This design was run with modified .lib files in place of the original ASAP7 PDK's. Gate delays, capacitances and power were changed (see the excerpt below), so these are not the results of the original ASAP7. The PDK's .lef, .gds and wire RC files are unchanged.

==> src/rtl/rca_config_unit_if.sv <==
// Handshake bundle between the issue stage, the RCA dispatch unit and the
// accelerator config/execute/illegal channels.
interface rca_config_unit_if #(
    parameter int SEL_W = 1,
    parameter int ID_W  = 3
);
    logic              issue_valid;
    logic              issue_ready;
    logic [31:0]       issue_instruction;
    logic [31:0]       issue_rs1;
    logic [31:0]       issue_rs2;
    logic [ID_W-1:0]   issue_id;

    logic              cfg_valid;
    logic              cfg_ready;
    logic [SEL_W-1:0]  cfg_rca_sel;
    logic [2:0]        cfg_type;
    logic [31:0]       cfg_addr;
    logic [31:0]       cfg_data;

    logic              use_valid;
    logic              use_ready;
    logic [SEL_W-1:0]  use_rca_sel;
    logic [31:0]       use_rs1;
    logic [31:0]       use_rs2;
    logic [ID_W-1:0]   use_id;

    logic              illegal_valid;
    logic [ID_W-1:0]   illegal_id;

    // Dispatch unit side: consumes issue, produces accelerator requests.
    modport slave (
        input  issue_valid, issue_instruction, issue_rs1, issue_rs2, issue_id,
        output issue_ready,
        output cfg_valid, cfg_rca_sel, cfg_type, cfg_addr, cfg_data,
        input  cfg_ready,
        output use_valid, use_rca_sel, use_rs1, use_rs2, use_id,
        input  use_ready,
        output illegal_valid, illegal_id
    );

    // Issue/accelerator side.
    modport master (
        output issue_valid, issue_instruction, issue_rs1, issue_rs2, issue_id,
        input  issue_ready,
        input  cfg_valid, cfg_rca_sel, cfg_type, cfg_addr, cfg_data,
        output cfg_ready,
        input  use_valid, use_rca_sel, use_rs1, use_rs2, use_id,
        output use_ready,
        input  illegal_valid, illegal_id
    );
endinterface

==> src/rtl/rca_config_unit.sv <==
// RCA dispatch stage: buffers RCA-opcode instructions in an in-order FIFO,
// decodes the head and sends it on the config or execute channel, or flags
// it as illegal. At most one request is outstanding at any time.
//
//   state    | meaning
//   ---------+---------------------------------------------------------
//   ST_IDLE  | no request outstanding; decode FIFO head when visible
//   ST_CFG   | cfg_valid high, waiting for cfg_ready, then pop
//   ST_USE   | use_valid high, waiting for use_ready, then pop
module rca_config_unit #(
    parameter int NUM_RCAS   = 2,
    parameter int FIFO_DEPTH = 4,
    parameter int ID_W       = 3,
    localparam int SEL_W     = (NUM_RCAS > 1) ? $clog2(NUM_RCAS) : 1
) (
    input  logic             clk,
    input  logic             rst,
    rca_config_unit_if.slave bus,
    output logic             idle
);

    localparam int AW    = $clog2(FIFO_DEPTH);
    localparam int PTR_W = AW + 1;

    typedef enum logic [1:0] {ST_IDLE, ST_CFG, ST_USE} state_t;

    logic [31:0]     instr_mem_q [FIFO_DEPTH];
    logic [31:0]     rs1_mem_q   [FIFO_DEPTH];
    logic [31:0]     rs2_mem_q   [FIFO_DEPTH];
    logic [ID_W-1:0] id_mem_q    [FIFO_DEPTH];

    logic [PTR_W-1:0] wr_ptr_q, wr_ptr_d;
    logic [PTR_W-1:0] rd_ptr_q, rd_ptr_d;
    // Write pointer as seen by the read side; a new entry becomes decodable
    // one cycle after it is written.
    logic [PTR_W-1:0] wr_vis_q;

    state_t           state_q, state_d;
    logic             cfg_valid_q, cfg_valid_d;
    logic [SEL_W-1:0] cfg_sel_q, cfg_sel_d;
    logic [2:0]       cfg_type_q, cfg_type_d;
    logic [31:0]      cfg_addr_q, cfg_addr_d;
    logic [31:0]      cfg_data_q, cfg_data_d;
    logic             use_valid_q, use_valid_d;
    logic [SEL_W-1:0] use_sel_q, use_sel_d;
    logic [31:0]      use_rs1_q, use_rs1_d;
    logic [31:0]      use_rs2_q, use_rs2_d;
    logic [ID_W-1:0]  use_id_q, use_id_d;
    logic             illegal_valid_q, illegal_valid_d;
    logic [ID_W-1:0]  illegal_id_q, illegal_id_d;

    logic full, empty, head_avail, push, pop;

    logic [31:0]      head_instr, head_rs1, head_rs2;
    logic [ID_W-1:0]  head_id;
    logic [6:0]       head_opcode, head_fn7;
    logic [2:0]       head_fn3;
    logic [5:0]       fn7_hi;
    logic [SEL_W-1:0] head_sel;
    logic             sel_ok, head_legal;
    logic             unused_fields;

    assign full       = (wr_ptr_q[AW] != rd_ptr_q[AW]) &&
                        (wr_ptr_q[AW-1:0] == rd_ptr_q[AW-1:0]);
    assign empty      = (wr_ptr_q == rd_ptr_q);
    assign head_avail = (wr_vis_q != rd_ptr_q);
    assign push       = bus.issue_valid && !full;

    assign head_instr  = instr_mem_q[rd_ptr_q[AW-1:0]];
    assign head_rs1    = rs1_mem_q[rd_ptr_q[AW-1:0]];
    assign head_rs2    = rs2_mem_q[rd_ptr_q[AW-1:0]];
    assign head_id     = id_mem_q[rd_ptr_q[AW-1:0]];
    assign head_opcode = head_instr[6:0];
    assign head_fn3    = head_instr[14:12];
    assign head_fn7    = head_instr[31:25];
    assign fn7_hi      = head_fn7[5:0] >> SEL_W;
    assign head_sel    = head_fn7[SEL_W-1:0];
    assign sel_ok      = (32'(head_sel) < 32'(NUM_RCAS));
    assign head_legal  = (head_opcode == 7'b0101011) && head_fn7[6] &&
                         (fn7_hi == 6'd0) && sel_ok && (head_fn3 <= 3'b100);
    // Register/rd fields of the instruction word are not used by dispatch.
    assign unused_fields = ^{head_instr[24:15], head_instr[11:7]};

    // Instruction buffer storage; contents need no reset, pointers guard them.
    always_ff @(posedge clk) begin
        if (push) begin
            instr_mem_q[wr_ptr_q[AW-1:0]] <= bus.issue_instruction;
            rs1_mem_q[wr_ptr_q[AW-1:0]]   <= bus.issue_rs1;
            rs2_mem_q[wr_ptr_q[AW-1:0]]   <= bus.issue_rs2;
            id_mem_q[wr_ptr_q[AW-1:0]]    <= bus.issue_id;
        end
    end

    // Next-state for the dispatch FSM, its registered outputs and the pointers.
    always_comb begin
        state_d         = state_q;
        cfg_valid_d     = cfg_valid_q;
        cfg_sel_d       = cfg_sel_q;
        cfg_type_d      = cfg_type_q;
        cfg_addr_d      = cfg_addr_q;
        cfg_data_d      = cfg_data_q;
        use_valid_d     = use_valid_q;
        use_sel_d       = use_sel_q;
        use_rs1_d       = use_rs1_q;
        use_rs2_d       = use_rs2_q;
        use_id_d        = use_id_q;
        illegal_valid_d = 1'b0;
        illegal_id_d    = illegal_id_q;
        pop             = 1'b0;

        unique case (state_q)
            ST_IDLE: begin
                // The cycle after an illegal pop is a bubble so illegal
                // entries drain at the same rate as real handshakes.
                if (head_avail && !illegal_valid_q) begin
                    if (!head_legal) begin
                        illegal_valid_d = 1'b1;
                        illegal_id_d    = head_id;
                        pop             = 1'b1;
                    end else if (head_fn3 == 3'b000) begin
                        use_valid_d = 1'b1;
                        use_sel_d   = head_sel;
                        use_rs1_d   = head_rs1;
                        use_rs2_d   = head_rs2;
                        use_id_d    = head_id;
                        state_d     = ST_USE;
                    end else begin
                        cfg_valid_d = 1'b1;
                        cfg_sel_d   = head_sel;
                        cfg_type_d  = head_fn3;
                        cfg_addr_d  = head_rs2;
                        cfg_data_d  = head_rs1;
                        state_d     = ST_CFG;
                    end
                end
            end
            ST_CFG: begin
                if (bus.cfg_ready) begin
                    cfg_valid_d = 1'b0;
                    pop         = 1'b1;
                    state_d     = ST_IDLE;
                end
            end
            ST_USE: begin
                if (bus.use_ready) begin
                    use_valid_d = 1'b0;
                    pop         = 1'b1;
                    state_d     = ST_IDLE;
                end
            end
            default: state_d = ST_IDLE;
        endcase

        wr_ptr_d = wr_ptr_q + PTR_W'(push);
        rd_ptr_d = rd_ptr_q + PTR_W'(pop);
    end

    // All control state with synchronous reset; reset drops any pending request.
    always_ff @(posedge clk) begin
        if (rst) begin
            state_q         <= ST_IDLE;
            wr_ptr_q        <= '0;
            rd_ptr_q        <= '0;
            wr_vis_q        <= '0;
            cfg_valid_q     <= 1'b0;
            cfg_sel_q       <= '0;
            cfg_type_q      <= '0;
            cfg_addr_q      <= '0;
            cfg_data_q      <= '0;
            use_valid_q     <= 1'b0;
            use_sel_q       <= '0;
            use_rs1_q       <= '0;
            use_rs2_q       <= '0;
            use_id_q        <= '0;
            illegal_valid_q <= 1'b0;
            illegal_id_q    <= '0;
        end else begin
            state_q         <= state_d;
            wr_ptr_q        <= wr_ptr_d;
            rd_ptr_q        <= rd_ptr_d;
            wr_vis_q        <= wr_ptr_q;
            cfg_valid_q     <= cfg_valid_d;
            cfg_sel_q       <= cfg_sel_d;
            cfg_type_q      <= cfg_type_d;
            cfg_addr_q      <= cfg_addr_d;
            cfg_data_q      <= cfg_data_d;
            use_valid_q     <= use_valid_d;
            use_sel_q       <= use_sel_d;
            use_rs1_q       <= use_rs1_d;
            use_rs2_q       <= use_rs2_d;
            use_id_q        <= use_id_d;
            illegal_valid_q <= illegal_valid_d;
            illegal_id_q    <= illegal_id_d;
        end
    end

    assign bus.issue_ready   = !full;
    assign bus.cfg_valid     = cfg_valid_q;
    assign bus.cfg_rca_sel   = cfg_sel_q;
    assign bus.cfg_type      = cfg_type_q;
    assign bus.cfg_addr      = cfg_addr_q;
    assign bus.cfg_data      = cfg_data_q;
    assign bus.use_valid     = use_valid_q;
    assign bus.use_rca_sel   = use_sel_q;
    assign bus.use_rs1       = use_rs1_q;
    assign bus.use_rs2       = use_rs2_q;
    assign bus.use_id        = use_id_q;
    assign bus.illegal_valid = illegal_valid_q;
    assign bus.illegal_id    = illegal_id_q;
    assign idle              = empty && (state_q == ST_IDLE);

endmodule
==> src/flat_wrapper.sv <==
// flat-port wrapper written by rule: the top's interface ports become plain ports
module rca_config_unit_flat 
#(
    parameter int NUM_RCAS   = 2,
    parameter int FIFO_DEPTH = 4,
    parameter int ID_W       = 3,
    localparam int SEL_W     = (NUM_RCAS > 1) ? $clog2(NUM_RCAS) : 1
)
  (clk, rst, idle, bus_issue_valid, bus_issue_instruction, bus_issue_rs1, bus_issue_rs2, bus_issue_id, bus_issue_ready, bus_cfg_valid, bus_cfg_rca_sel, bus_cfg_type, bus_cfg_addr, bus_cfg_data, bus_cfg_ready, bus_use_valid, bus_use_rca_sel, bus_use_rs1, bus_use_rs2, bus_use_id, bus_use_ready, bus_illegal_valid, bus_illegal_id);
  rca_config_unit_if #(.ID_W(ID_W)) bus_i ();
  input  logic clk;
  input  logic rst;
  output logic idle;
  input wire logic [$bits(bus_i.issue_valid)-1:0] bus_issue_valid;
  input wire logic [$bits(bus_i.issue_instruction)-1:0] bus_issue_instruction;
  input wire logic [$bits(bus_i.issue_rs1)-1:0] bus_issue_rs1;
  input wire logic [$bits(bus_i.issue_rs2)-1:0] bus_issue_rs2;
  input wire logic [$bits(bus_i.issue_id)-1:0] bus_issue_id;
  output wire logic [$bits(bus_i.issue_ready)-1:0] bus_issue_ready;
  output wire logic [$bits(bus_i.cfg_valid)-1:0] bus_cfg_valid;
  output wire logic [$bits(bus_i.cfg_rca_sel)-1:0] bus_cfg_rca_sel;
  output wire logic [$bits(bus_i.cfg_type)-1:0] bus_cfg_type;
  output wire logic [$bits(bus_i.cfg_addr)-1:0] bus_cfg_addr;
  output wire logic [$bits(bus_i.cfg_data)-1:0] bus_cfg_data;
  input wire logic [$bits(bus_i.cfg_ready)-1:0] bus_cfg_ready;
  output wire logic [$bits(bus_i.use_valid)-1:0] bus_use_valid;
  output wire logic [$bits(bus_i.use_rca_sel)-1:0] bus_use_rca_sel;
  output wire logic [$bits(bus_i.use_rs1)-1:0] bus_use_rs1;
  output wire logic [$bits(bus_i.use_rs2)-1:0] bus_use_rs2;
  output wire logic [$bits(bus_i.use_id)-1:0] bus_use_id;
  input wire logic [$bits(bus_i.use_ready)-1:0] bus_use_ready;
  output wire logic [$bits(bus_i.illegal_valid)-1:0] bus_illegal_valid;
  output wire logic [$bits(bus_i.illegal_id)-1:0] bus_illegal_id;
  assign bus_i.issue_valid = bus_issue_valid;
  assign bus_i.issue_instruction = bus_issue_instruction;
  assign bus_i.issue_rs1 = bus_issue_rs1;
  assign bus_i.issue_rs2 = bus_issue_rs2;
  assign bus_i.issue_id = bus_issue_id;
  assign bus_issue_ready = bus_i.issue_ready;
  assign bus_cfg_valid = bus_i.cfg_valid;
  assign bus_cfg_rca_sel = bus_i.cfg_rca_sel;
  assign bus_cfg_type = bus_i.cfg_type;
  assign bus_cfg_addr = bus_i.cfg_addr;
  assign bus_cfg_data = bus_i.cfg_data;
  assign bus_i.cfg_ready = bus_cfg_ready;
  assign bus_use_valid = bus_i.use_valid;
  assign bus_use_rca_sel = bus_i.use_rca_sel;
  assign bus_use_rs1 = bus_i.use_rs1;
  assign bus_use_rs2 = bus_i.use_rs2;
  assign bus_use_id = bus_i.use_id;
  assign bus_i.use_ready = bus_use_ready;
  assign bus_illegal_valid = bus_i.illegal_valid;
  assign bus_illegal_id = bus_i.illegal_id;
  rca_config_unit #(.NUM_RCAS(NUM_RCAS), .FIFO_DEPTH(FIFO_DEPTH), .ID_W(ID_W)) u_core (.clk(clk), .rst(rst), .bus(bus_i), .idle(idle));
endmodule
==> config.mk <==
export PLATFORM = asap7
export DESIGN_NAME = rca_config_unit_flat
export DESIGN_NICKNAME = d
export VERILOG_FILES = /design/src/rtl/rca_config_unit_if.sv /design/src/rtl/rca_config_unit.sv /design/src/flat_wrapper.sv
export SDC_FILE = /design/constraint.sdc
export NUM_CORES = 1
export LEC_CHECK = 0
export BUFFER_PORTS_ARGS = -buffer_cell BUFx2_ASAP7_75t_R
export CORE_MARGIN = 2
export CORE_UTILIZATION = 40
export CORNER = TC
export CTS_BUF_LIST = BUFx2_ASAP7_75t_R BUFx4_ASAP7_75t_R BUFx8_ASAP7_75t_R
export DETAILED_ROUTE_END_ITERATION = 16
export GPL_ROUTABILITY_DRIVEN = 0
export SYNTH_ARGS = -nofsm -noshare
export SYNTH_HDL_FRONTEND = slang
export SYNTH_SLANG_ARGS = --single-unit
export TC_NLDM_LIB_FILES = /design/modified/asap7sc7p5t_AO_RVT_TT_nldm_211120.lib /design/modified/asap7sc7p5t_INVBUF_RVT_TT_nldm_220122.lib /design/modified/asap7sc7p5t_OA_RVT_TT_nldm_211120.lib /design/modified/asap7sc7p5t_SIMPLE_RVT_TT_nldm_211120.lib /design/modified/asap7sc7p5t_SEQ_RVT_TT_nldm_220123.lib
==> constraint.sdc <==
# times in ps, capacitances in fF
create_clock -name clk -period 257 [get_ports clk]
set_input_delay 25.7 -clock clk [delete_from_list [all_inputs] [get_ports clk]]
set_output_delay 25.7 -clock clk [all_outputs]
set_load 10 [all_outputs]
==> asap7_excerpts/config.mk <==
# Some lines of asap7/config.mk
# A value set with ?= is a default, which the design's own settings replace.
export DONT_USE_CELLS          = *x1p*_ASAP7* *xp*_ASAP7*
export DONT_USE_CELLS          += SDF* ICG*
export IO_PLACER_H             ?= M4
export IO_PLACER_V             ?= M5
export PLACE_DENSITY ?= 0.60
export MIN_ROUTING_LAYER       ?= M2
export MIN_CLK_ROUTING_LAYER   ?= M4
export MAX_ROUTING_LAYER       ?= M7
==> asap7_excerpts/tech.lef <==
# Some lines of asap7/lef/asap7_tech_1x_201209.lef
LAYER M1
  TYPE ROUTING ;
  DIRECTION VERTICAL ;
  PITCH 0.036 ;
  WIDTH 0.018 ;
END M1
LAYER M2
  TYPE ROUTING ;
  DIRECTION HORIZONTAL ;
  WIDTH 0.018 ;
  PITCH 0.045 0.036 ;
END M2
LAYER M3
  TYPE ROUTING ;
  DIRECTION VERTICAL ;
  PITCH 0.036 ;
  WIDTH 0.018 ;
END M3
LAYER M4
  TYPE ROUTING ;
  DIRECTION HORIZONTAL ;
  PITCH 0.048 ;
  WIDTH 0.024 ;
END M4
LAYER M5
  TYPE ROUTING ;
  DIRECTION VERTICAL ;
  PITCH 0.048 ;
  WIDTH 0.024 ;
END M5
LAYER M6
  TYPE ROUTING ;
  DIRECTION HORIZONTAL ;
  PITCH 0.064 ;
  WIDTH 0.032 ;
END M6
LAYER M7
  TYPE ROUTING ;
  DIRECTION VERTICAL ;
  PITCH 0.064 ;
  WIDTH 0.032 ;
  TYPE ROUTING ;
  DIRECTION VERTICAL ;
END M7
# Some lines of asap7/lef/asap7sc7p5t_28_R_1x_220121a.lef
SITE asap7sc7p5t
  CLASS CORE ;
  SIZE 0.054 BY 0.270 ;
END asap7sc7p5t
==> asap7_excerpts/setRC.tcl <==
# Some lines of asap7/setRC.tcl
# kohm/um and fF/um, for estimates until the routed wires are extracted.
set_layer_rc -layer M2 -resistance 4.62311E-02 -capacitance 1.84542E-01
set_layer_rc -layer M3 -resistance 3.63251E-02 -capacitance 1.53955E-01
set_layer_rc -layer M4 -resistance 2.03083E-02 -capacitance 1.89434E-01
set_layer_rc -layer M5 -resistance 1.93005E-02 -capacitance 1.71593E-01
set_layer_rc -layer M6 -resistance 1.18619E-02 -capacitance 1.76146E-01
set_layer_rc -layer M7 -resistance 1.25311E-02 -capacitance 1.47030E-01
set_wire_rc -signal -resistance 3.23151E-02 -capacitance 1.73323E-01
set_wire_rc -clock -resistance 5.13971E-02 -capacitance 1.44549E-01
==> asap7_excerpts/modified/cells.lib <==
/* Modified .lib (not the original ASAP7 values) */
/* An excerpt, not the whole library; the values are the modified ones that the flow read. It holds,
   for a selection of cell families, the type with the most instances after synthesis of the first
   run. Some cells of the worst setup path after layout of the first run are included. Some of that
   path's arcs have their delay table, with only the index points near the path's slews and loads.
   Where several tables fit an arc's edges, the slowest sets its delay; tables that set no delay on
   this path are left out. The other tables are samples, cut to their first index points. All files
   have the units and conditions of the first. Other cells, attributes and tables are omitted. */
/* /design/modified/asap7sc7p5t_AO_RVT_TT_nldm_211120.lib (modified) */
library (asap7sc7p5t_AO_RVT_TT_nldm_211120) {
  delay_model : table_lookup;
  capacitive_load_unit (1,ff);
  leakage_power_unit : "1pW";
  time_unit : "1ps";
  voltage_unit : "1V";
  input_threshold_pct_fall : 50;
  input_threshold_pct_rise : 50;
  nom_voltage : 0.7;
  output_threshold_pct_fall : 50;
  output_threshold_pct_rise : 50;
  slew_lower_threshold_pct_fall : 10;
  slew_lower_threshold_pct_rise : 10;
  slew_upper_threshold_pct_fall : 90;
  slew_upper_threshold_pct_rise : 90;
  lu_table_template (delay_template_7x7_x1) {
    variable_1 : input_net_transition;
    variable_2 : total_output_net_capacitance;
  }
  power_lut_template (power_template_7x7_x1) {
    variable_1 : input_transition_time;
    variable_2 : total_output_net_capacitance;
  }
  cell (AO21x1_ASAP7_75t_R) {
    area : 0.08748;
    leakage_power () {
      value : 156.52;
    }
    pin (Y) {
      direction : output;
      function : "(A1 * A2) + (B)";
      max_capacitance : 46.08;
      internal_power () {
        related_pin : "B";
        when : "(!A1 * !A2)";
        rise_power (power_template_7x7_x1) {
          index_1 ("5, 10, 20");
          index_2 ("0.72, 1.44");
          values ( \
            "0.0545789, 0.056768", \
            "0.0523325, 0.054398", \
            "0.0501314, 0.0518722" \
          );
        }
      }
    }
    pin (A1) {
      direction : input;
      capacitance : 0.500422;
      rise_capacitance : 0.500422;
      fall_capacitance : 0.492731;
    }
    pin (A2) {
      direction : input;
      capacitance : 0.513018;
      rise_capacitance : 0.513018;
      fall_capacitance : 0.512649;
    }
    pin (B) {
      direction : input;
      capacitance : 0.513663;
      rise_capacitance : 0.508059;
      fall_capacitance : 0.513663;
    }
  }
  cell (AOI211x1_ASAP7_75t_R) {
    area : 0.17496;
    pin (Y) {
      direction : output;
      function : "(!A1 * !B * !C) + (!A2 * !B * !C)";
      max_capacitance : 46.08;
      timing () {
        related_pin : "A2";
        timing_sense : negative_unate;
        timing_type : combinational;
        cell_rise (delay_template_7x7_x1) {
          index_1 ("10, 20");
          index_2 ("0.72, 1.44");
          values ( \
            "12.4231, 16.1285", \
            "14.1737, 17.9368" \
          );
        }
      }
    }
    pin (A1) {
      direction : input;
      capacitance : 0.739217;
      rise_capacitance : 0.732025;
      fall_capacitance : 0.739217;
    }
    pin (A2) {
      direction : input;
      capacitance : 0.814552;
      rise_capacitance : 0.800347;
      fall_capacitance : 0.814552;
    }
    pin (B) {
      direction : input;
      capacitance : 0.792605;
      rise_capacitance : 0.780267;
      fall_capacitance : 0.792605;
    }
    pin (C) {
      direction : input;
      capacitance : 0.867771;
      rise_capacitance : 0.867771;
      fall_capacitance : 0.867159;
    }
  }
}
/* /design/modified/asap7sc7p5t_INVBUF_RVT_TT_nldm_220122.lib (modified) */
library (asap7sc7p5t_INVBUF_RVT_TT_nldm_211120) {
  lu_table_template (delay_template_7x7_x1) {
    variable_1 : input_net_transition;
    variable_2 : total_output_net_capacitance;
  }
  cell (BUFx2_ASAP7_75t_R) {
    area : 0.0729;
    leakage_power () {
      value : 222.374;
    }
    pin (Y) {
      direction : output;
      function : "A";
      max_capacitance : 92.16;
    }
    pin (A) {
      direction : input;
      capacitance : 0.373995;
      rise_capacitance : 0.373995;
      fall_capacitance : 0.373961;
    }
  }
  cell (BUFx6f_ASAP7_75t_R) {
    area : 0.1458;
    pin (Y) {
      direction : output;
      function : "A";
      max_capacitance : 184.32;
      timing () {
        related_pin : "A";
        timing_sense : positive_unate;
        timing_type : combinational;
        cell_fall (delay_template_7x7_x1) {
          index_1 ("10, 20");
          index_2 ("5.76, 11.52");
          values ( \
            "13.5566, 16.1184", \
            "15.9657, 18.5278" \
          );
        }
      }
    }
    pin (A) {
      direction : input;
      capacitance : 0.842009;
      rise_capacitance : 0.841183;
      fall_capacitance : 0.842009;
    }
  }
  cell (INVx1_ASAP7_75t_R) {
    area : 0.04374;
    leakage_power () {
      value : 71.6223;
    }
    pin (Y) {
      direction : output;
      function : "!A";
      max_capacitance : 46.08;
      timing () {
        related_pin : "A";
        timing_sense : negative_unate;
        timing_type : combinational;
        cell_rise (delay_template_7x7_x1) {
          index_1 ("5, 10, 20");
          index_2 ("0.72, 1.44");
          values ( \
            "4.07522, 5.80634", \
            "5.13262, 6.85338", \
            "6.83999, 9.00847" \
          );
        }
      }
    }
    pin (A) {
      direction : input;
      capacitance : 0.533138;
      rise_capacitance : 0.533138;
      fall_capacitance : 0.532896;
    }
  }
}
/* /design/modified/asap7sc7p5t_OA_RVT_TT_nldm_211120.lib (modified) */
library (asap7sc7p5t_OA_RVT_TT_nldm_211120) {
  lu_table_template (delay_template_7x7_x1) {
    variable_1 : input_net_transition;
    variable_2 : total_output_net_capacitance;
  }
  cell (OA211x2_ASAP7_75t_R) {
    area : 0.11664;
    pin (Y) {
      direction : output;
      function : "(A1 * B * C) + (A2 * B * C)";
      max_capacitance : 92.16;
      timing () {
        related_pin : "B";
        timing_sense : positive_unate;
        timing_type : combinational;
        when : "(A1 * !A2 * C)";
        cell_rise (delay_template_7x7_x1) {
          index_1 ("10, 20");
          index_2 ("1.44, 2.88, 5.76");
          values ( \
            "24.4989, 28.1024, 34.1249", \
            "26.5797, 30.1815, 36.1981" \
          );
        }
      }
    }
    pin (A1) {
      direction : input;
      capacitance : 0.390474;
      rise_capacitance : 0.386498;
      fall_capacitance : 0.390474;
    }
    pin (A2) {
      direction : input;
      capacitance : 0.413526;
      rise_capacitance : 0.413321;
      fall_capacitance : 0.413526;
    }
    pin (B) {
      direction : input;
      capacitance : 0.31505;
      rise_capacitance : 0.31505;
      fall_capacitance : 0.310039;
    }
    pin (C) {
      direction : input;
      capacitance : 0.323563;
      rise_capacitance : 0.323563;
      fall_capacitance : 0.316685;
    }
  }
  cell (OA21x2_ASAP7_75t_R) {
    area : 0.10206;
    leakage_power () {
      value : 206.274;
    }
    pin (Y) {
      direction : output;
      function : "(A1 * B) + (A2 * B)";
      max_capacitance : 92.16;
    }
    pin (A1) {
      direction : input;
      capacitance : 0.443747;
      rise_capacitance : 0.437716;
      fall_capacitance : 0.443747;
    }
    pin (A2) {
      direction : input;
      capacitance : 0.467913;
      rise_capacitance : 0.467139;
      fall_capacitance : 0.467913;
    }
    pin (B) {
      direction : input;
      capacitance : 0.458123;
      rise_capacitance : 0.458123;
      fall_capacitance : 0.452089;
    }
  }
}
/* /design/modified/asap7sc7p5t_SIMPLE_RVT_TT_nldm_211120.lib (modified) */
library (asap7sc7p5t_SIMPLE_RVT_TT_nldm_211120) {
  lu_table_template (delay_template_7x7_x1) {
    variable_1 : input_net_transition;
    variable_2 : total_output_net_capacitance;
  }
  power_lut_template (power_template_7x7_x1) {
    variable_1 : input_transition_time;
    variable_2 : total_output_net_capacitance;
  }
  cell (AND3x1_ASAP7_75t_R) {
    area : 0.08748;
    leakage_power () {
      value : 216.634;
    }
    pin (Y) {
      direction : output;
      function : "(A * B * C)";
      max_capacitance : 46.08;
      timing () {
        related_pin : "A";
        timing_sense : positive_unate;
        timing_type : combinational;
        cell_rise (delay_template_7x7_x1) {
          index_1 ("5, 10, 20");
          index_2 ("0.72, 1.44");
          values ( \
            "12.0468, 14.1271", \
            "12.7595, 14.8658", \
            "14.3358, 16.3816" \
          );
        }
      }
    }
    pin (A) {
      direction : input;
      capacitance : 0.583857;
      rise_capacitance : 0.583211;
      fall_capacitance : 0.583857;
    }
    pin (B) {
      direction : input;
      capacitance : 0.547485;
      rise_capacitance : 0.547485;
      fall_capacitance : 0.53569;
    }
    pin (C) {
      direction : input;
      capacitance : 0.546767;
      rise_capacitance : 0.546767;
      fall_capacitance : 0.533884;
    }
  }
  cell (NAND2x1_ASAP7_75t_R) {
    area : 0.08748;
    leakage_power () {
      value : 125.905;
    }
    pin (Y) {
      direction : output;
      function : "(!A) + (!B)";
      max_capacitance : 46.08;
    }
    pin (A) {
      direction : input;
      capacitance : 0.693128;
      rise_capacitance : 0.693128;
      fall_capacitance : 0.66778;
    }
    pin (B) {
      direction : input;
      capacitance : 0.693232;
      rise_capacitance : 0.69219;
      fall_capacitance : 0.693232;
    }
  }
  cell (NAND2x2_ASAP7_75t_R) {
    area : 0.1458;
    pin (Y) {
      direction : output;
      function : "(!A) + (!B)";
      max_capacitance : 92.16;
      timing () {
        related_pin : "A";
        timing_sense : negative_unate;
        timing_type : combinational;
        cell_fall (delay_template_7x7_x1) {
          index_1 ("10, 20, 40");
          index_2 ("2.88, 5.76, 11.52");
          values ( \
            "9.37133, 12.9684, 20.0968", \
            "11.2095, 15.0736, 22.2196", \
            "13.9166, 18.4593, 26.3317" \
          );
        }
      }
    }
    pin (A) {
      direction : input;
      capacitance : 1.34543;
      rise_capacitance : 1.34543;
      fall_capacitance : 1.29328;
    }
    pin (B) {
      direction : input;
      capacitance : 1.42766;
      rise_capacitance : 1.4267;
      fall_capacitance : 1.42766;
    }
  }
  cell (NOR2x1_ASAP7_75t_R) {
    area : 0.08748;
    leakage_power () {
      value : 93.5516;
    }
    pin (Y) {
      direction : output;
      function : "(!A * !B)";
      max_capacitance : 46.08;
      timing () {
        related_pin : "A";
        timing_sense : negative_unate;
        timing_type : combinational;
        cell_rise (delay_template_7x7_x1) {
          index_1 ("5, 10");
          index_2 ("0.72, 1.44");
          values ( \
            "6.45732, 8.40936", \
            "7.50346, 9.4709" \
          );
        }
      }
      internal_power () {
        related_pin : "B";
        rise_power (power_template_7x7_x1) {
          index_1 ("5, 10");
          index_2 ("0.72, 1.44");
          values ( \
            "0.171061, 0.174413", \
            "0.165637, 0.170796" \
          );
        }
      }
    }
    pin (A) {
      direction : input;
      capacitance : 0.811102;
      rise_capacitance : 0.780632;
      fall_capacitance : 0.811102;
    }
    pin (B) {
      direction : input;
      capacitance : 0.823916;
      rise_capacitance : 0.823916;
      fall_capacitance : 0.821915;
    }
  }
  cell (OR2x2_ASAP7_75t_R) {
    area : 0.08748;
    leakage_power () {
      value : 217.77;
    }
    pin (Y) {
      direction : output;
      function : "(A) + (B)";
      max_capacitance : 92.16;
    }
    pin (A) {
      direction : input;
      capacitance : 0.374971;
      rise_capacitance : 0.366639;
      fall_capacitance : 0.374971;
    }
    pin (B) {
      direction : input;
      capacitance : 0.385365;
      rise_capacitance : 0.385365;
      fall_capacitance : 0.384474;
    }
  }
  cell (OR4x1_ASAP7_75t_R) {
    area : 0.10206;
    pin (Y) {
      direction : output;
      function : "(A) + (B) + (C) + (D)";
      max_capacitance : 46.08;
      timing () {
        related_pin : "C";
        timing_sense : positive_unate;
        timing_type : combinational;
        cell_fall (delay_template_7x7_x1) {
          index_1 ("5, 10, 20, 40");
          index_2 ("1.44, 2.88");
          values ( \
            "30.4281, 35.4564", \
            "31.2305, 36.2517", \
            "32.7785, 37.7861", \
            "35.7008, 40.7003" \
          );
        }
      }
    }
    pin (A) {
      direction : input;
      capacitance : 0.441169;
      rise_capacitance : 0.441169;
      fall_capacitance : 0.438449;
    }
    pin (B) {
      direction : input;
      capacitance : 0.408373;
      rise_capacitance : 0.400395;
      fall_capacitance : 0.408373;
    }
    pin (C) {
      direction : input;
      capacitance : 0.405355;
      rise_capacitance : 0.397401;
      fall_capacitance : 0.405355;
    }
    pin (D) {
      direction : input;
      capacitance : 0.419752;
      rise_capacitance : 0.410546;
      fall_capacitance : 0.419752;
    }
  }
  cell (XNOR2x2_ASAP7_75t_R) {
    area : 0.16038;
    leakage_power () {
      value : 234.172;
    }
    pin (Y) {
      direction : output;
      function : "(A * B) + (!A * !B)";
      max_capacitance : 92.16;
      timing () {
        related_pin : "A";
        timing_sense : positive_unate;
        timing_type : combinational;
        when : "B";
        cell_rise (delay_template_7x7_x1) {
          index_1 ("5, 10, 20");
          index_2 ("1.44, 2.88, 5.76");
          values ( \
            "16.3112, 19.0639, 23.7913", \
            "17.1712, 19.9236, 24.6519", \
            "18.8458, 21.589, 26.2997" \
          );
        }
      }
    }
    pin (A) {
      direction : input;
      capacitance : 0.748944;
      rise_capacitance : 0.745663;
      fall_capacitance : 0.748944;
    }
    pin (B) {
      direction : input;
      capacitance : 0.724068;
      rise_capacitance : 0.724068;
      fall_capacitance : 0.643543;
    }
  }
}
/* /design/modified/asap7sc7p5t_SEQ_RVT_TT_nldm_220123.lib (modified) */
library (asap7sc7p5t_SEQ_RVT_TT_nldm_220123) {
  lu_table_template (delay_template_7x7) {
    variable_1 : input_net_transition;
    variable_2 : total_output_net_capacitance;
  }
  power_lut_template (passive_power_template_7x1) {
    variable_1 : input_transition_time;
  }
  cell (DFFHQNx1_ASAP7_75t_R) {
    area : 0.2916;
    leakage_power () {
      value : 238.926;
    }
    pin (QN) {
      direction : output;
      function : "IQN";
      max_capacitance : 46.08;
    }
    pin (CLK) {
      direction : input;
      capacitance : 0.460494;
      rise_capacitance : 0.460233;
      fall_capacitance : 0.460494;
      internal_power () {
        when : "(!D * !QN)";
        fall_power (passive_power_template_7x1) {
          index_1 ("5, 10, 20");
          values ( \
            "0.304134, 0.302315, 0.299188" \
          );
        }
      }
    }
    pin (D) {
      direction : input;
      capacitance : 0.542057;
      rise_capacitance : 0.542057;
      fall_capacitance : 0.539035;
    }
    ff (IQN,IQNN) {
      clocked_on : "CLK";
      next_state : "!D";
    }
  }
  cell (DFFHQNx3_ASAP7_75t_R) {
    area : 0.32076;
    pin (QN) {
      direction : output;
      function : "IQN";
      max_capacitance : 92.16;
      timing () {
        related_pin : "CLK";
        timing_sense : non_unate;
        timing_type : rising_edge;
        cell_rise (delay_template_7x7) {
          index_1 ("5, 10");
          index_2 ("1.44, 2.88");
          values ( \
            "43.7177, 47.1734", \
            "45.0068, 48.4724" \
          );
        }
      }
    }
    pin (CLK) {
      direction : input;
      capacitance : 0.461004;
      rise_capacitance : 0.461004;
      fall_capacitance : 0.460742;
    }
    pin (D) {
      direction : input;
      capacitance : 0.54192;
      rise_capacitance : 0.54192;
      fall_capacitance : 0.539295;
    }
    ff (IQN,IQNN) {
      clocked_on : "CLK";
      next_state : "!D";
    }
  }
}
# results with the modified .lib
Cells and area after synthesis of the first run, for the excerpt's cell types
cells by type
  cell              count  area (um2)
  DFFHQNx1          489    142.592
  AO21x1            476    41.640
  NOR2x1            349    30.531
  BUFx2             173    12.612
  INVx1             172    7.523
  AND3x1            146    12.772
  AOI211x1          133    23.270
  OA21x2            70     7.144
  OR2x2             70     6.124
  OA211x2           22     2.566
  NAND2x1           15     1.312
  XNOR2x2           5      0.802
  BUFx6f            5      0.729
  NAND2x2           2      0.292
  OR4x1             1      0.102
  other types (17)  195    18.633
  all cells         2,323  308.644

Slew, load and delay along the final worst setup path of the first run
Loads are pin plus wire capacitance. Wire resistance can move a delay away from a plain table lookup.

launch
  path kind = register -> register
  clock arrival at the launching flip-flop = 55.3 ps

arcs
  cell      pins       edge in and out  wire delay to the input (ps)  slew at the input (ps)  load capacitance (fF)  cell delay (ps)  output arrival (ps)
  DFFHQNx3  CLK to QN  rise to rise     0.0                           9.3                     1.71                   45.4             100.8
  BUFx12f   A to Y     rise to rise     0.1                           17.4                    11.05                  13.4             114.3
  NAND2x1   A to Y     rise to fall     3.4                           14.6                    0.36                   7.3              125.0
  OA211x2   B to Y     fall to fall     0.0                           8.2                     1.47                   31.6             156.6
  OR4x1     C to Y     fall to fall     0.1                           13.4                    2.37                   34.8             191.5
  NAND2x1   B to Y     fall to rise     0.4                           20.0                    0.81                   11.8             203.7
  OA211x2   B to Y     rise to rise     0.0                           12.7                    5.10                   33.0             236.8
  NAND2x2   A to Y     rise to fall     0.6                           27.0                    4.01                   13.6             250.9
  BUFx6f    A to Y     fall to fall     0.1                           16.9                    8.51                   14.7             265.7
  BUFx6f    A to Y     fall to fall     4.1                           17.0                    9.86                   16.0             285.9
  AOI211x1  A2 to Y    fall to rise     2.5                           14.4                    0.75                   13.4             301.8

end of the path
  data arrival time = 301.8 ps
  data required time = 299.6 ps
  setup slack = -2.2 ps

# results with the modified .lib
==> results of run 1 <==
[report_power, final]
group	switching, mW	internal [mW]
registers	0.396	1.85
clock network	0.804	0.839
logic	1.30	1.25
total	2.50	3.94
[what timing repair did]
action                                 CTS  global route
endpoints found under the hold margin  338             0
gates resized for setup                  2            22
hold buffers                           174             0
setup endpoints to repair               78           124
pin swaps                                4            18
cloned                                   0             1
setup buffers                            5             3
[layout make-up]
type | count | area, um2
clock buffers | 83 | 14.5
clock inverters | 55 | 2.73
fillers | 3859 | 397
inverters | 173 | 7.60
multi-input cells | 1462 | 144
flip-flops and latches | 489 | 143
well taps | 256 | 7.46
repair buffers | 516 | 47.1
[critical path, delay by kind of cell (launching register included)]
kind                   cells  cell delay [ps]
DFF                        1               45
buffers and inverters      3               44
and+or+nand+nor            4               68
AOI/OAI and AO/OA          3               78
[placed cells by master, fill, tap and decap left out, types with 6 or more instances in the layout]
master,synthesis,layout
DFFHQNx1,489,487
AO21x1,476,476
BUFx2,173,404
NOR2x1,349,349
INVx1,172,207
AND3x1,146,140
AND2x2,138,138
AOI211x1,133,133
BUFx6f,5,97
BUFx8,0,83
OR2x2,70,70
OA21x2,70,70
OA211x2,22,22
INVx2,1,19
NAND2x1,15,14
BUFx12f,0,12
AND4x1,7,7
OAI21x1,6,6
AND3x4,0,6
[cells by family after synthesis]
| group | after synthesis | share of synthesized area |
|---|---|---|
| simple gates | 738 | 0.211 |
| flops | 489 | 0.462 |
| buf+inv | 372 | 0.0738 |
| xor+xnor | 10 | 0.00520 |
| compound gates | 714 | 0.248 |
[state kept, by name, summed over array words and instances, names as in the netlist, 12 cells and up]
| register | count |
|---|---|
| u_core.instr_mem_q | 68 |
| u_core.rs2_mem_q | 128 |
| u_core.id_mem_q | 12 |
| u_core.rs1_mem_q | 128 |
| u_core.bus.cfg_data | 32 |
| u_core.bus.use_rs1 | 32 |
| u_core.bus.use_rs2 | 32 |
| u_core.bus.cfg_addr | 32 |
[routing by layer]
| layer | GRT usage | wire length (um) | share of wire | vias up |
|---|---|---|---|---|
| M4 | 0.0239 | 602 | 0.084 | 230 |
| M7 | 0 | 0 | 0 | - |
| M6 | 0 | 0 | 0 | 0 |
| M3 | 0.161 | 3230 | 0.45 | 950 |
| M5 | 0.0256 | 294 | 0.041 | 0 |
| M1 | - | - | - | 8508 |
| M2 | 0.198 | 3050 | 0.42 | 11500 |
[stage by stage]
step	area, um2	power [mW]	setup slack, ps	TNS, ps	utilization
floorplan	309	4.30	7.99	0	-
global placement	333	4.72	-4.70	-145	0.436
detailed placement	333	4.75	-3.86	-126	0.436
CTS	364	6.46	1.77	0	0.476
global route	366	6.74	-8.85	-631	0.480
finish	366	6.44	-2.24	-30.8	0.480
[how the worst min path moves through the flow]
stage                                             end  slack [ps]  cells past startpoint                          start
global route        u_core.rs1_mem_q[3][30]$_DFFE_PP_        0.08                      3              bus_issue_rs1[30]
detailed placement      u_core.wr_vis_q[2]$_SDFF_PP0_          41                      1  u_core.wr_ptr_q[2]$_SDFF_PP0_
CTS                 u_core.rs2_mem_q[3][30]$_DFFE_PP_         0.1                      3              bus_issue_rs2[30]
finish              u_core.rs1_mem_q[2][30]$_DFFE_PP_           4                      3              bus_issue_rs1[30]
floorplan             u_core.id_mem_q[1][2]$_DFFE_PP_          34                      1                bus_issue_id[2]
global placement        u_core.wr_vis_q[2]$_SDFF_PP0_          41                      1  u_core.wr_ptr_q[2]$_SDFF_PP0_
==> flow_metrics.py, run 1 <==
metrics = {
    "cells_and_area": {
        "drive_gt1_frac": 0.340,
        "area_growth_syn_to_layout_pct": 18.6,
        "diodes": 0,
        "fin_cells": 3034,
        "nNetsFinal": 2825,
    },
    "detailed_routing": {
        "ant_nets": 0,
        "finalWirelength_mm": 7.18,
        "via_count": 21100,
        "drc_errors": 0,
        "routedWlPerCell_um": 2.37,
        "dr.pass1.iters": 4,
        "vias_per_cell": 6.97,
        "initialDrtViolationCount": 348,
    },
    "critical_path": {
        "slowest_stage": "DFFHQNx3",
        "endpoint": "u_core.bus.cfg_addr[24]$_SDFFE_PP0P_",
        "startpoint": "u_core.rd_ptr_q[1]$_SDFF_PP0_",
        "path_class": "reg -> reg",
        "path_max_fanout": 14,
        "crit_path_start_kind": "flop",
        "required_ps": 300,
        "r2r_slack_ps": -2,
        "cp.arrival_ps": 302,
        "cp_slowest_stage_delay_ps": 45,
        "end_kind": "flop",
        "r2r_end": "u_core.bus.cfg_addr[24]$_SDFFE_PP0P_",
        "reg2regPathDepth": 10,
        "crit_path_cell_trace": "BUFx12f > NAND2x1 > OA211x2 > OR4x1 > NAND2x1 > OA211x2 > NAND2x2 > BUFx6f > BUFx6f > AOI211x1",
        "r2r_start": "u_core.rd_ptr_q[1]$_SDFF_PP0_",
    },
    "placed_design": {
        "port_buffers": 232,
        "place_inst": 2713,
        "place_hpwl_mm": 4.80,
    },
    "logic_synthesis": {
        "synthCells": 2323,
        "async_reset_ff_frac": 0,
        "avgSynthCellArea_um2": 0.133,
        "synthFlopType": "DFFHQNx1",
        "synth-seq-cells": 489,
        "syn_area_um2": 309,
        "synth_area_leaders": "DFFHQNx1 (46%), AO21x1 (13%), NOR2x1 (9.9%)",
        "synthTopCellsByCount": "DFFHQNx1 (489), AO21x1 (476), NOR2x1 (349), BUFx2 (173), INVx1 (172)",
        "synth_cell_types": 32,
        "yosysMostFrequentCell": "DFFHQNx1",
        "yosysSeqAreaShare": 0.462,
        "yosys.area.top_type": "DFFHQNx1",
        "synth.top_cell.area_share": 0.462,
        "ys_warn_count": 1,
        "syn-num-nets": 2427,
    },
    "power_and_ir_drop": {
        "ir_worst_vdd_mv": 6.56,
        "powerDensity_nw_per_um2": 17600,
        "power.leakage_nw": 457,
    },
    "cts": {
        "clk_path_buf_depth": 3,
        "root_buffer": "BUFx8",
        "clock_latency_ps": 56,
        "clock_sinks": 489,
        "h-tree-depth": 3,
        "cts_tree": "done",
        "cts_buffers": 79,
        "clk_pin_slew_ps": 9,
    },
    "run": {
        "drv_cap": 0,
    },
    "global_routing": {
        "grt_pass1_vias": 20000,
        "grt_use_total": 0.0834,
        "grt_first_pass_wirelength_mm": 10.9,
        "gr-total-overflow": 0,
        "grt_max_degree": 135,
    },
    "sta": {
        "finalWorstSetupSlack_ps": -2.24,
        "tightest_slew_ps": 167,
        "hold_violations": 0,
        "slew_headroom": 0.477,
        "fin_crit_ps": 259,
        "clock_skew_ps": 3.66,
        "fin_crit_sh": 1.01,
        "whs_ps": 4.09,
        "slew_viol_final": 0,
        "finalSetupViolations": 33,
        "max_freq_mhz": 3860,
        "rsz0062_at_grt": "true",
    },
    "floorplanning": {
        "num_rows": 102,
        "die_height_um": 31.8,
        "io_pins": 248,
        "die_x_um": 31.8,
        "core_area_um2": 763,
        "initial_utilization": 0.405,
        "die_area_um2": 1010,
    },
    "status": {
        "violations": "negative setup slack",
        "outcome": "finished with violations",
    },
    "hold_path": {
        "hp-class": "in -> reg",
    },
}
Note: power is estimated with default switching activity, not from simulation.
==> run 2: changes to the inputs <==
--- a/config.mk
+++ b/config.mk
@@ -12,6 +12,7 @@
 export CTS_BUF_LIST = BUFx2_ASAP7_75t_R BUFx4_ASAP7_75t_R BUFx8_ASAP7_75t_R
 export DETAILED_ROUTE_END_ITERATION = 16
 export GPL_ROUTABILITY_DRIVEN = 0
+export PLACE_DENSITY = 0.64
 export SYNTH_ARGS = -nofsm -noshare
 export SYNTH_HDL_FRONTEND = slang
 export SYNTH_SLANG_ARGS = --single-unit
==> constraint.sdc (replaced) <==
# times in ps, capacitances in fF
create_clock -name clk -period 270 [get_ports clk]
set_input_delay 27 -clock clk [delete_from_list [all_inputs] [get_ports clk]]
set_output_delay 27 -clock clk [all_outputs]
set_load 10 [all_outputs]
# results with the modified .lib
==> flow_metrics.py, run 2 (same netlist as run 1, synthesis figures left out) <==
metrics = {
    "status": {
        "outcome": "completed",
    },
    "run": {
        "drv_cap": 0,
    },
    "detailed_routing": {
        "dr.pass1.iters": 4,
        "finalWirelength_mm": 7.11,
        "initialDrtViolationCount": 433,
        "ant_nets": 0,
        "drc_errors": 0,
        "routedWlPerCell_um": 2.35,
        "vias_per_cell": 7.03,
        "via_count": 21300,
    },
    "critical_path": {
        "path_class": "reg -> reg",
        "worstPathBufferInverterCount": 3,
        "crit_path_cell_trace": "BUFx6f > NAND2x1 > OA211x2 > OA21x2 > OA21x2 > OA211x2 > NAND2x2 > BUFx6f > BUFx6f > AOI211x1",
        "crit_path_start_kind": "flop",
        "cp_num_cells": 10,
        "slowest_stage": "DFFHQNx2",
        "end_kind": "flop",
        "path_max_fanout": 16,
        "required_ps": 317,
        "cp.arrival_ps": 311,
        "reg2regPathDepth": 10,
        "cpMostUsedCell": "BUFx6f",
        "crit_family": "compound AO/OA/AOI/OAI gates",
        "cp_slowest_stage_delay_ps": 47,
    },
    "sta": {
        "fin_crit_ps": 263,
        "fin_crit_sh": 0.975,
        "slew_headroom": 0.455,
        "finalWorstSetupSlack_ps": 6.64,
        "finalSetupViolations": 0,
        "hold_violations": 0,
        "max_freq_mhz": 3800,
        "whs_ps": 3.97,
        "clock_skew_ps": 3.44,
        "fin_tns_setup_ps": 0,
        "tightest_slew_ps": 174,
        "slew_viol_final": 0,
    },
    "hold_path": {
        "hp-class": "in -> reg",
        "min_path_cells": 3,
    },
    "cts": {
        "clock_sinks": 489,
        "h-tree-depth": 3,
        "cts_buffers": 79,
        "clock_latency_ps": 56,
        "cts_tree": "done",
        "root_buffer": "BUFx8",
        "clk_path_buf_depth": 3,
        "clk_pin_slew_ps": 9,
    },
    "global_routing": {
        "grt_pass1_vias": 19500,
        "grt_use_total": 0.0822,
        "gr-total-overflow": 0,
        "grt_max_degree": 135,
        "grt_first_pass_wirelength_mm": 10.7,
    },
    "cells_and_area": {
        "layout_commonest_cell": "DFFHQNx1",
        "area_growth_syn_to_layout_pct": 17.9,
        "diodes": 0,
        "nNetsFinal": 2817,
        "final_cell_mix": "DFFHQNx1 (487), AO21x1 (476), BUFx2 (390), NOR2x1 (349), INVx1 (209)",
        "drive_gt1_frac": 0.334,
    },
    "floorplanning": {
        "initial_utilization": 0.405,
        "io_pins": 248,
        "die_height_um": 31.8,
        "num_rows": 102,
        "die_area_um2": 1010,
        "core_area_um2": 763,
        "die_x_um": 31.8,
    },
    "power_and_ir_drop": {
        "ir_worst_vdd_mv": 5.92,
        "powerDensity_nw_per_um2": 16900,
        "power.leakage_nw": 449,
    },
    "placed_design": {
        "dp_slack_ps": 0.162,
        "place_hpwl_mm": 4.98,
        "port_buffers": 232,
    },
}
==> run 2: cell types whose count changed in the layout (fill, tap and decap cells not counted), moves of 2 or more <==
cell	before	now
BUFx2	404	390
BUFx6f	97	114
BUFx12f	12	2
INVx1	207	209
INVx2	19	16
AND3x1	140	146
BUFx8	83	81
AND3x4	6	0
==> run 2: metrics by stage <==
step	total power [mW]	area [um2]	std cells	util
final	6.16	364	3025	0.477
after global routing	6.43	364	3025	0.477
after CTS	6.17	363	3018	0.475
after detailed placement	4.57	334	2723	0.438
after global placement	4.54	334	2723	0.438
after floorplan	4.09	309	2323	-
==> run 2: cell type report <==
class | count | area [um2]
Fill cell | 3819 | 399
Multi-Input combinational cell | 1462 | 143
Sequential cell | 489 | 143
Timing Repair Buffer | 508 | 45.8
Clock buffer | 81 | 14.2
Inverter | 173 | 7.60
Tap cell | 256 | 7.46
Clock inverter | 56 | 2.86
==> run 2: power by group <==
group	internal [mW]	switching, mW	leakage (nW)
combinational	1.19	1.28	300
sequential	1.76	0.384	115
clock	0.783	0.766	34.5
==> run 2: timing repair <==
action / CTS / global route
resized for setup: 0 / 4
endpoints found under the setup margin: 0 / 112
hold buffers: 158 / 1
setup buffers: 0 / 5
endpoints found under the hold margin: 342 / 1
==> run 2: worst paths after layout <==
kind / startpoint / end / slack (ps)
hold reg to reg: u_core.wr_ptr_q[2]$_SDFF_PP0_ / u_core.wr_vis_q[2]$_SDFF_PP0_ / 40
hold / removal: bus_issue_rs2[30] / u_core.rs2_mem_q[2][30]$_DFFE_PP_ / 4
setup / recovery: u_core.rd_ptr_q[0]$_SDFF_PP0_ / u_core.bus.use_rs2[8]$_SDFFE_PP0P_ / 7
setup reg to reg: u_core.rd_ptr_q[0]$_SDFF_PP0_ / u_core.bus.use_rs2[8]$_SDFFE_PP0P_ / 7
==> run 2: worst register-to-register path, stage by stage, from the launching register on <==
cell      delay (ps)
DFFHQNx2          47
BUFx6f            18
NAND2x1           10
OA211x2           31
OA21x2            18
OA21x2            16
OA211x2           38
NAND2x2           21
BUFx6f            13
BUFx6f            12
AOI211x1          32
==> run 2: per-layer routing <==
metal / global-route usage / up-vias / wire [um]
M5: 0.0237 / 3 / 288
M7: 0 / - / 0
M2: 0.208 / 11400 / 3100
M3: 0.150 / 1113 / 3060
M6: 0 / 0 / 2
M4: 0.0226 / 234 / 661
M1: - / 8491 / -
==> run 3: changes to the inputs <==
--- a/config.mk
+++ b/config.mk
@@ -6,12 +6,14 @@
 export NUM_CORES = 1
 export LEC_CHECK = 0
 export BUFFER_PORTS_ARGS = -buffer_cell BUFx2_ASAP7_75t_R
+export CAP_MARGIN = 0
 export CORE_MARGIN = 2
 export CORE_UTILIZATION = 40
 export CORNER = TC
 export CTS_BUF_LIST = BUFx2_ASAP7_75t_R BUFx4_ASAP7_75t_R BUFx8_ASAP7_75t_R
 export DETAILED_ROUTE_END_ITERATION = 16
 export GPL_ROUTABILITY_DRIVEN = 0
+export HOLD_SLACK_MARGIN = 8.0
 export PLACE_DENSITY = 0.64
 export SYNTH_ARGS = -nofsm -noshare
 export SYNTH_HDL_FRONTEND = slang
# results with the modified .lib
==> flow_metrics.py, run 3 (same netlist as run 1, synthesis figures left out) <==
metrics = {
    "detailed_routing": {
        "drc_errors": 0,
        "initialDrtViolationCount": 478,
        "ant_nets": 0,
        "finalWirelength_mm": 7.08,
        "vias_per_cell": 6.94,
        "dr.pass1.iters": 4,
        "routedWlPerCell_um": 2.33,
        "via_count": 21100,
    },
    "power_and_ir_drop": {
        "power.leakage_nw": 451,
        "powerDensity_nw_per_um2": 16900,
        "ir_worst_vdd_mv": 5.94,
    },
    "critical_path": {
        "reg2regPathDepth": 9,
        "r2r_end": "u_core.bus.cfg_data[19]$_SDFFE_PP0P_",
        "r2r_slack_ps": 6,
        "worstPathBufferInverterCount": 2,
        "crit_path_cell_trace": "BUFx6f > NAND2x1 > OA211x2 > OA21x2 > OA21x2 > OA211x2 > NAND2x2 > BUFx6f > AOI211x1",
        "cp.arrival_ps": 312,
        "required_ps": 318,
        "path_max_fanout": 30,
        "crit_path_start_kind": "flop",
        "path_class": "reg -> reg",
        "crit_family": "compound AO/OA/AOI/OAI gates",
        "r2r_start": "u_core.rd_ptr_q[0]$_SDFF_PP0_",
        "slowest_stage": "DFFHQNx2",
        "cp_slowest_stage_delay_ps": 47,
        "end_kind": "flop",
    },
    "sta": {
        "fin_crit_sh": 0.978,
        "slew_headroom": 0.407,
        "max_freq_mhz": 3790,
        "fin_tns_setup_ps": 0,
        "hold_violations": 0,
        "tightest_slew_ps": 190,
        "slew_viol_final": 0,
        "whs_ps": 13.4,
        "fin_crit_ps": 264,
        "finalSetupViolations": 0,
        "clock_skew_ps": 3.50,
    },
    "cts": {
        "root_buffer": "BUFx8",
        "cts_buffers": 79,
        "h-tree-depth": 3,
        "clk_pin_slew_ps": 9,
        "clk_path_buf_depth": 3,
        "clock_latency_ps": 56,
        "clock_sinks": 489,
        "cts_tree": "done",
    },
    "global_routing": {
        "grt_first_pass_wirelength_mm": 10.7,
        "grt_pass1_vias": 19600,
        "grt_use_total": 0.0821,
        "gr-total-overflow": 0,
        "grt_max_degree": 135,
    },
    "status": {
        "outcome": "completed",
    },
    "hold_path": {
        "hp-class": "in -> reg",
        "min_path_cells": 4,
        "worst_hold_path.endpoint": "u_core.rs2_mem_q[1][12]$_DFFE_PP_",
        "hp-start": "bus_issue_rs2[12]",
    },
    "cells_and_area": {
        "drive_gt1_frac": 0.339,
        "layout_commonest_cell": "DFFHQNx1",
        "diodes": 0,
        "multi_input_area_um2": 143,
        "area_growth_syn_to_layout_pct": 18.3,
        "final_cell_mix": "DFFHQNx1 (487), AO21x1 (476), BUFx2 (408), NOR2x1 (349), INVx1 (209)",
        "final-seq-area_um2": 143,
        "fillCellCount": 3840,
        "nNetsFinal": 2835,
    },
    "floorplanning": {
        "die_area_um2": 1010,
        "initial_utilization": 0.405,
        "die_x_um": 31.8,
        "die_height_um": 31.8,
        "num_rows": 102,
        "io_pins": 248,
        "core_area_um2": 763,
    },
    "placed_design": {
        "place_hpwl_mm": 4.98,
        "port_buffers": 232,
    },
    "run": {
        "drv_cap": 0,
    },
}
-- run 3: report_power, final --
part	internal (mW)	switching (mW)	total [mW]
combinational	1.19	1.28	2.47
sequential	1.76	0.383	2.14
clock	0.783	0.763	1.55
total	3.74	2.42	6.16
-- run 3: tightest hold or removal path, cell delays in order --
cell,delay (ps)
BUFx2,10
BUFx2,11
BUFx2,13
AO21x1,17
-- run 3: how the worst max path moves through the flow --
| stage | end | startpoint | cells after the start |
|---|---|---|---|
| after floorplan | u_core.id_mem_q[0][0]$_DFFE_PP_ | u_core.rd_ptr_q[0]$_SDFF_PP0_ | 11 |
| after global placement | u_core.bus.use_id[0]$_SDFFE_PP0P_ | u_core.rd_ptr_q[0]$_SDFF_PP0_ | 9 |
| after detailed placement | u_core.bus.use_id[1]$_SDFFE_PP0P_ | u_core.rd_ptr_q[0]$_SDFF_PP0_ | 9 |
| after CTS | u_core.bus.use_id[2]$_SDFFE_PP0P_ | u_core.rd_ptr_q[0]$_SDFF_PP0_ | 9 |
| after global routing | u_core.bus.use_rs1[9]$_SDFFE_PP0P_ | u_core.rd_ptr_q[1]$_SDFF_PP0_ | 11 |
| final | u_core.bus.cfg_data[19]$_SDFFE_PP0P_ | u_core.rd_ptr_q[0]$_SDFF_PP0_ | 9 |
-- run 3: layout make-up --
class / instances / share of cell area
sequential: 489 / 0.391
tap: 256 / 0.0204
timing repair buffer: 526 / 0.129
multi-input combinational: 1462 / 0.392
inverter: 173 / 0.0208
clock buffer: 81 / 0.0388
clock inverter: 56 / 0.00783
-- run 3: routing by layer --
| layer | wire length (um) | up-vias | global-route usage |
|---|---|---|---|
| M7 | 0 | - | 0 |
| M6 | 2 | 0 | 0 |
| M5 | 280 | 2 | 0.0236 |
| M4 | 640 | 235 | 0.0226 |
| M3 | 3080 | 1023 | 0.150 |
| M2 | 3080 | 11300 | 0.206 |
| M1 | - | 8527 | - |
-- run 3: stage by stage --
| stage | std cells | util | instance area [um2] | setup WS, ps | total power [mW] |
|---|---|---|---|---|---|
| 2_1_floorplan | 2323 | - | 309 | 21.0 | 4.09 |
| 3_3_place_gp | 2723 | 0.438 | 334 | 2.78 | 4.54 |
| 3_5_place_dp | 2723 | 0.438 | 334 | 0.162 | 4.57 |
| 4_1_cts | 3037 | 0.477 | 364 | 1.31 | 6.17 |
| 5_1_grt | 3043 | 0.479 | 365 | -0.117 | 6.44 |
| 6_report | 3043 | 0.479 | 365 | 5.87 | 6.16 |
-- run 3: what timing repair did --
action	in CTS	in global routing
gates resized for setup	0	4
endpoints found under the hold margin	398	0
setup endpoints to repair	0	112
hold buffers	177	0
setup buffers	0	5
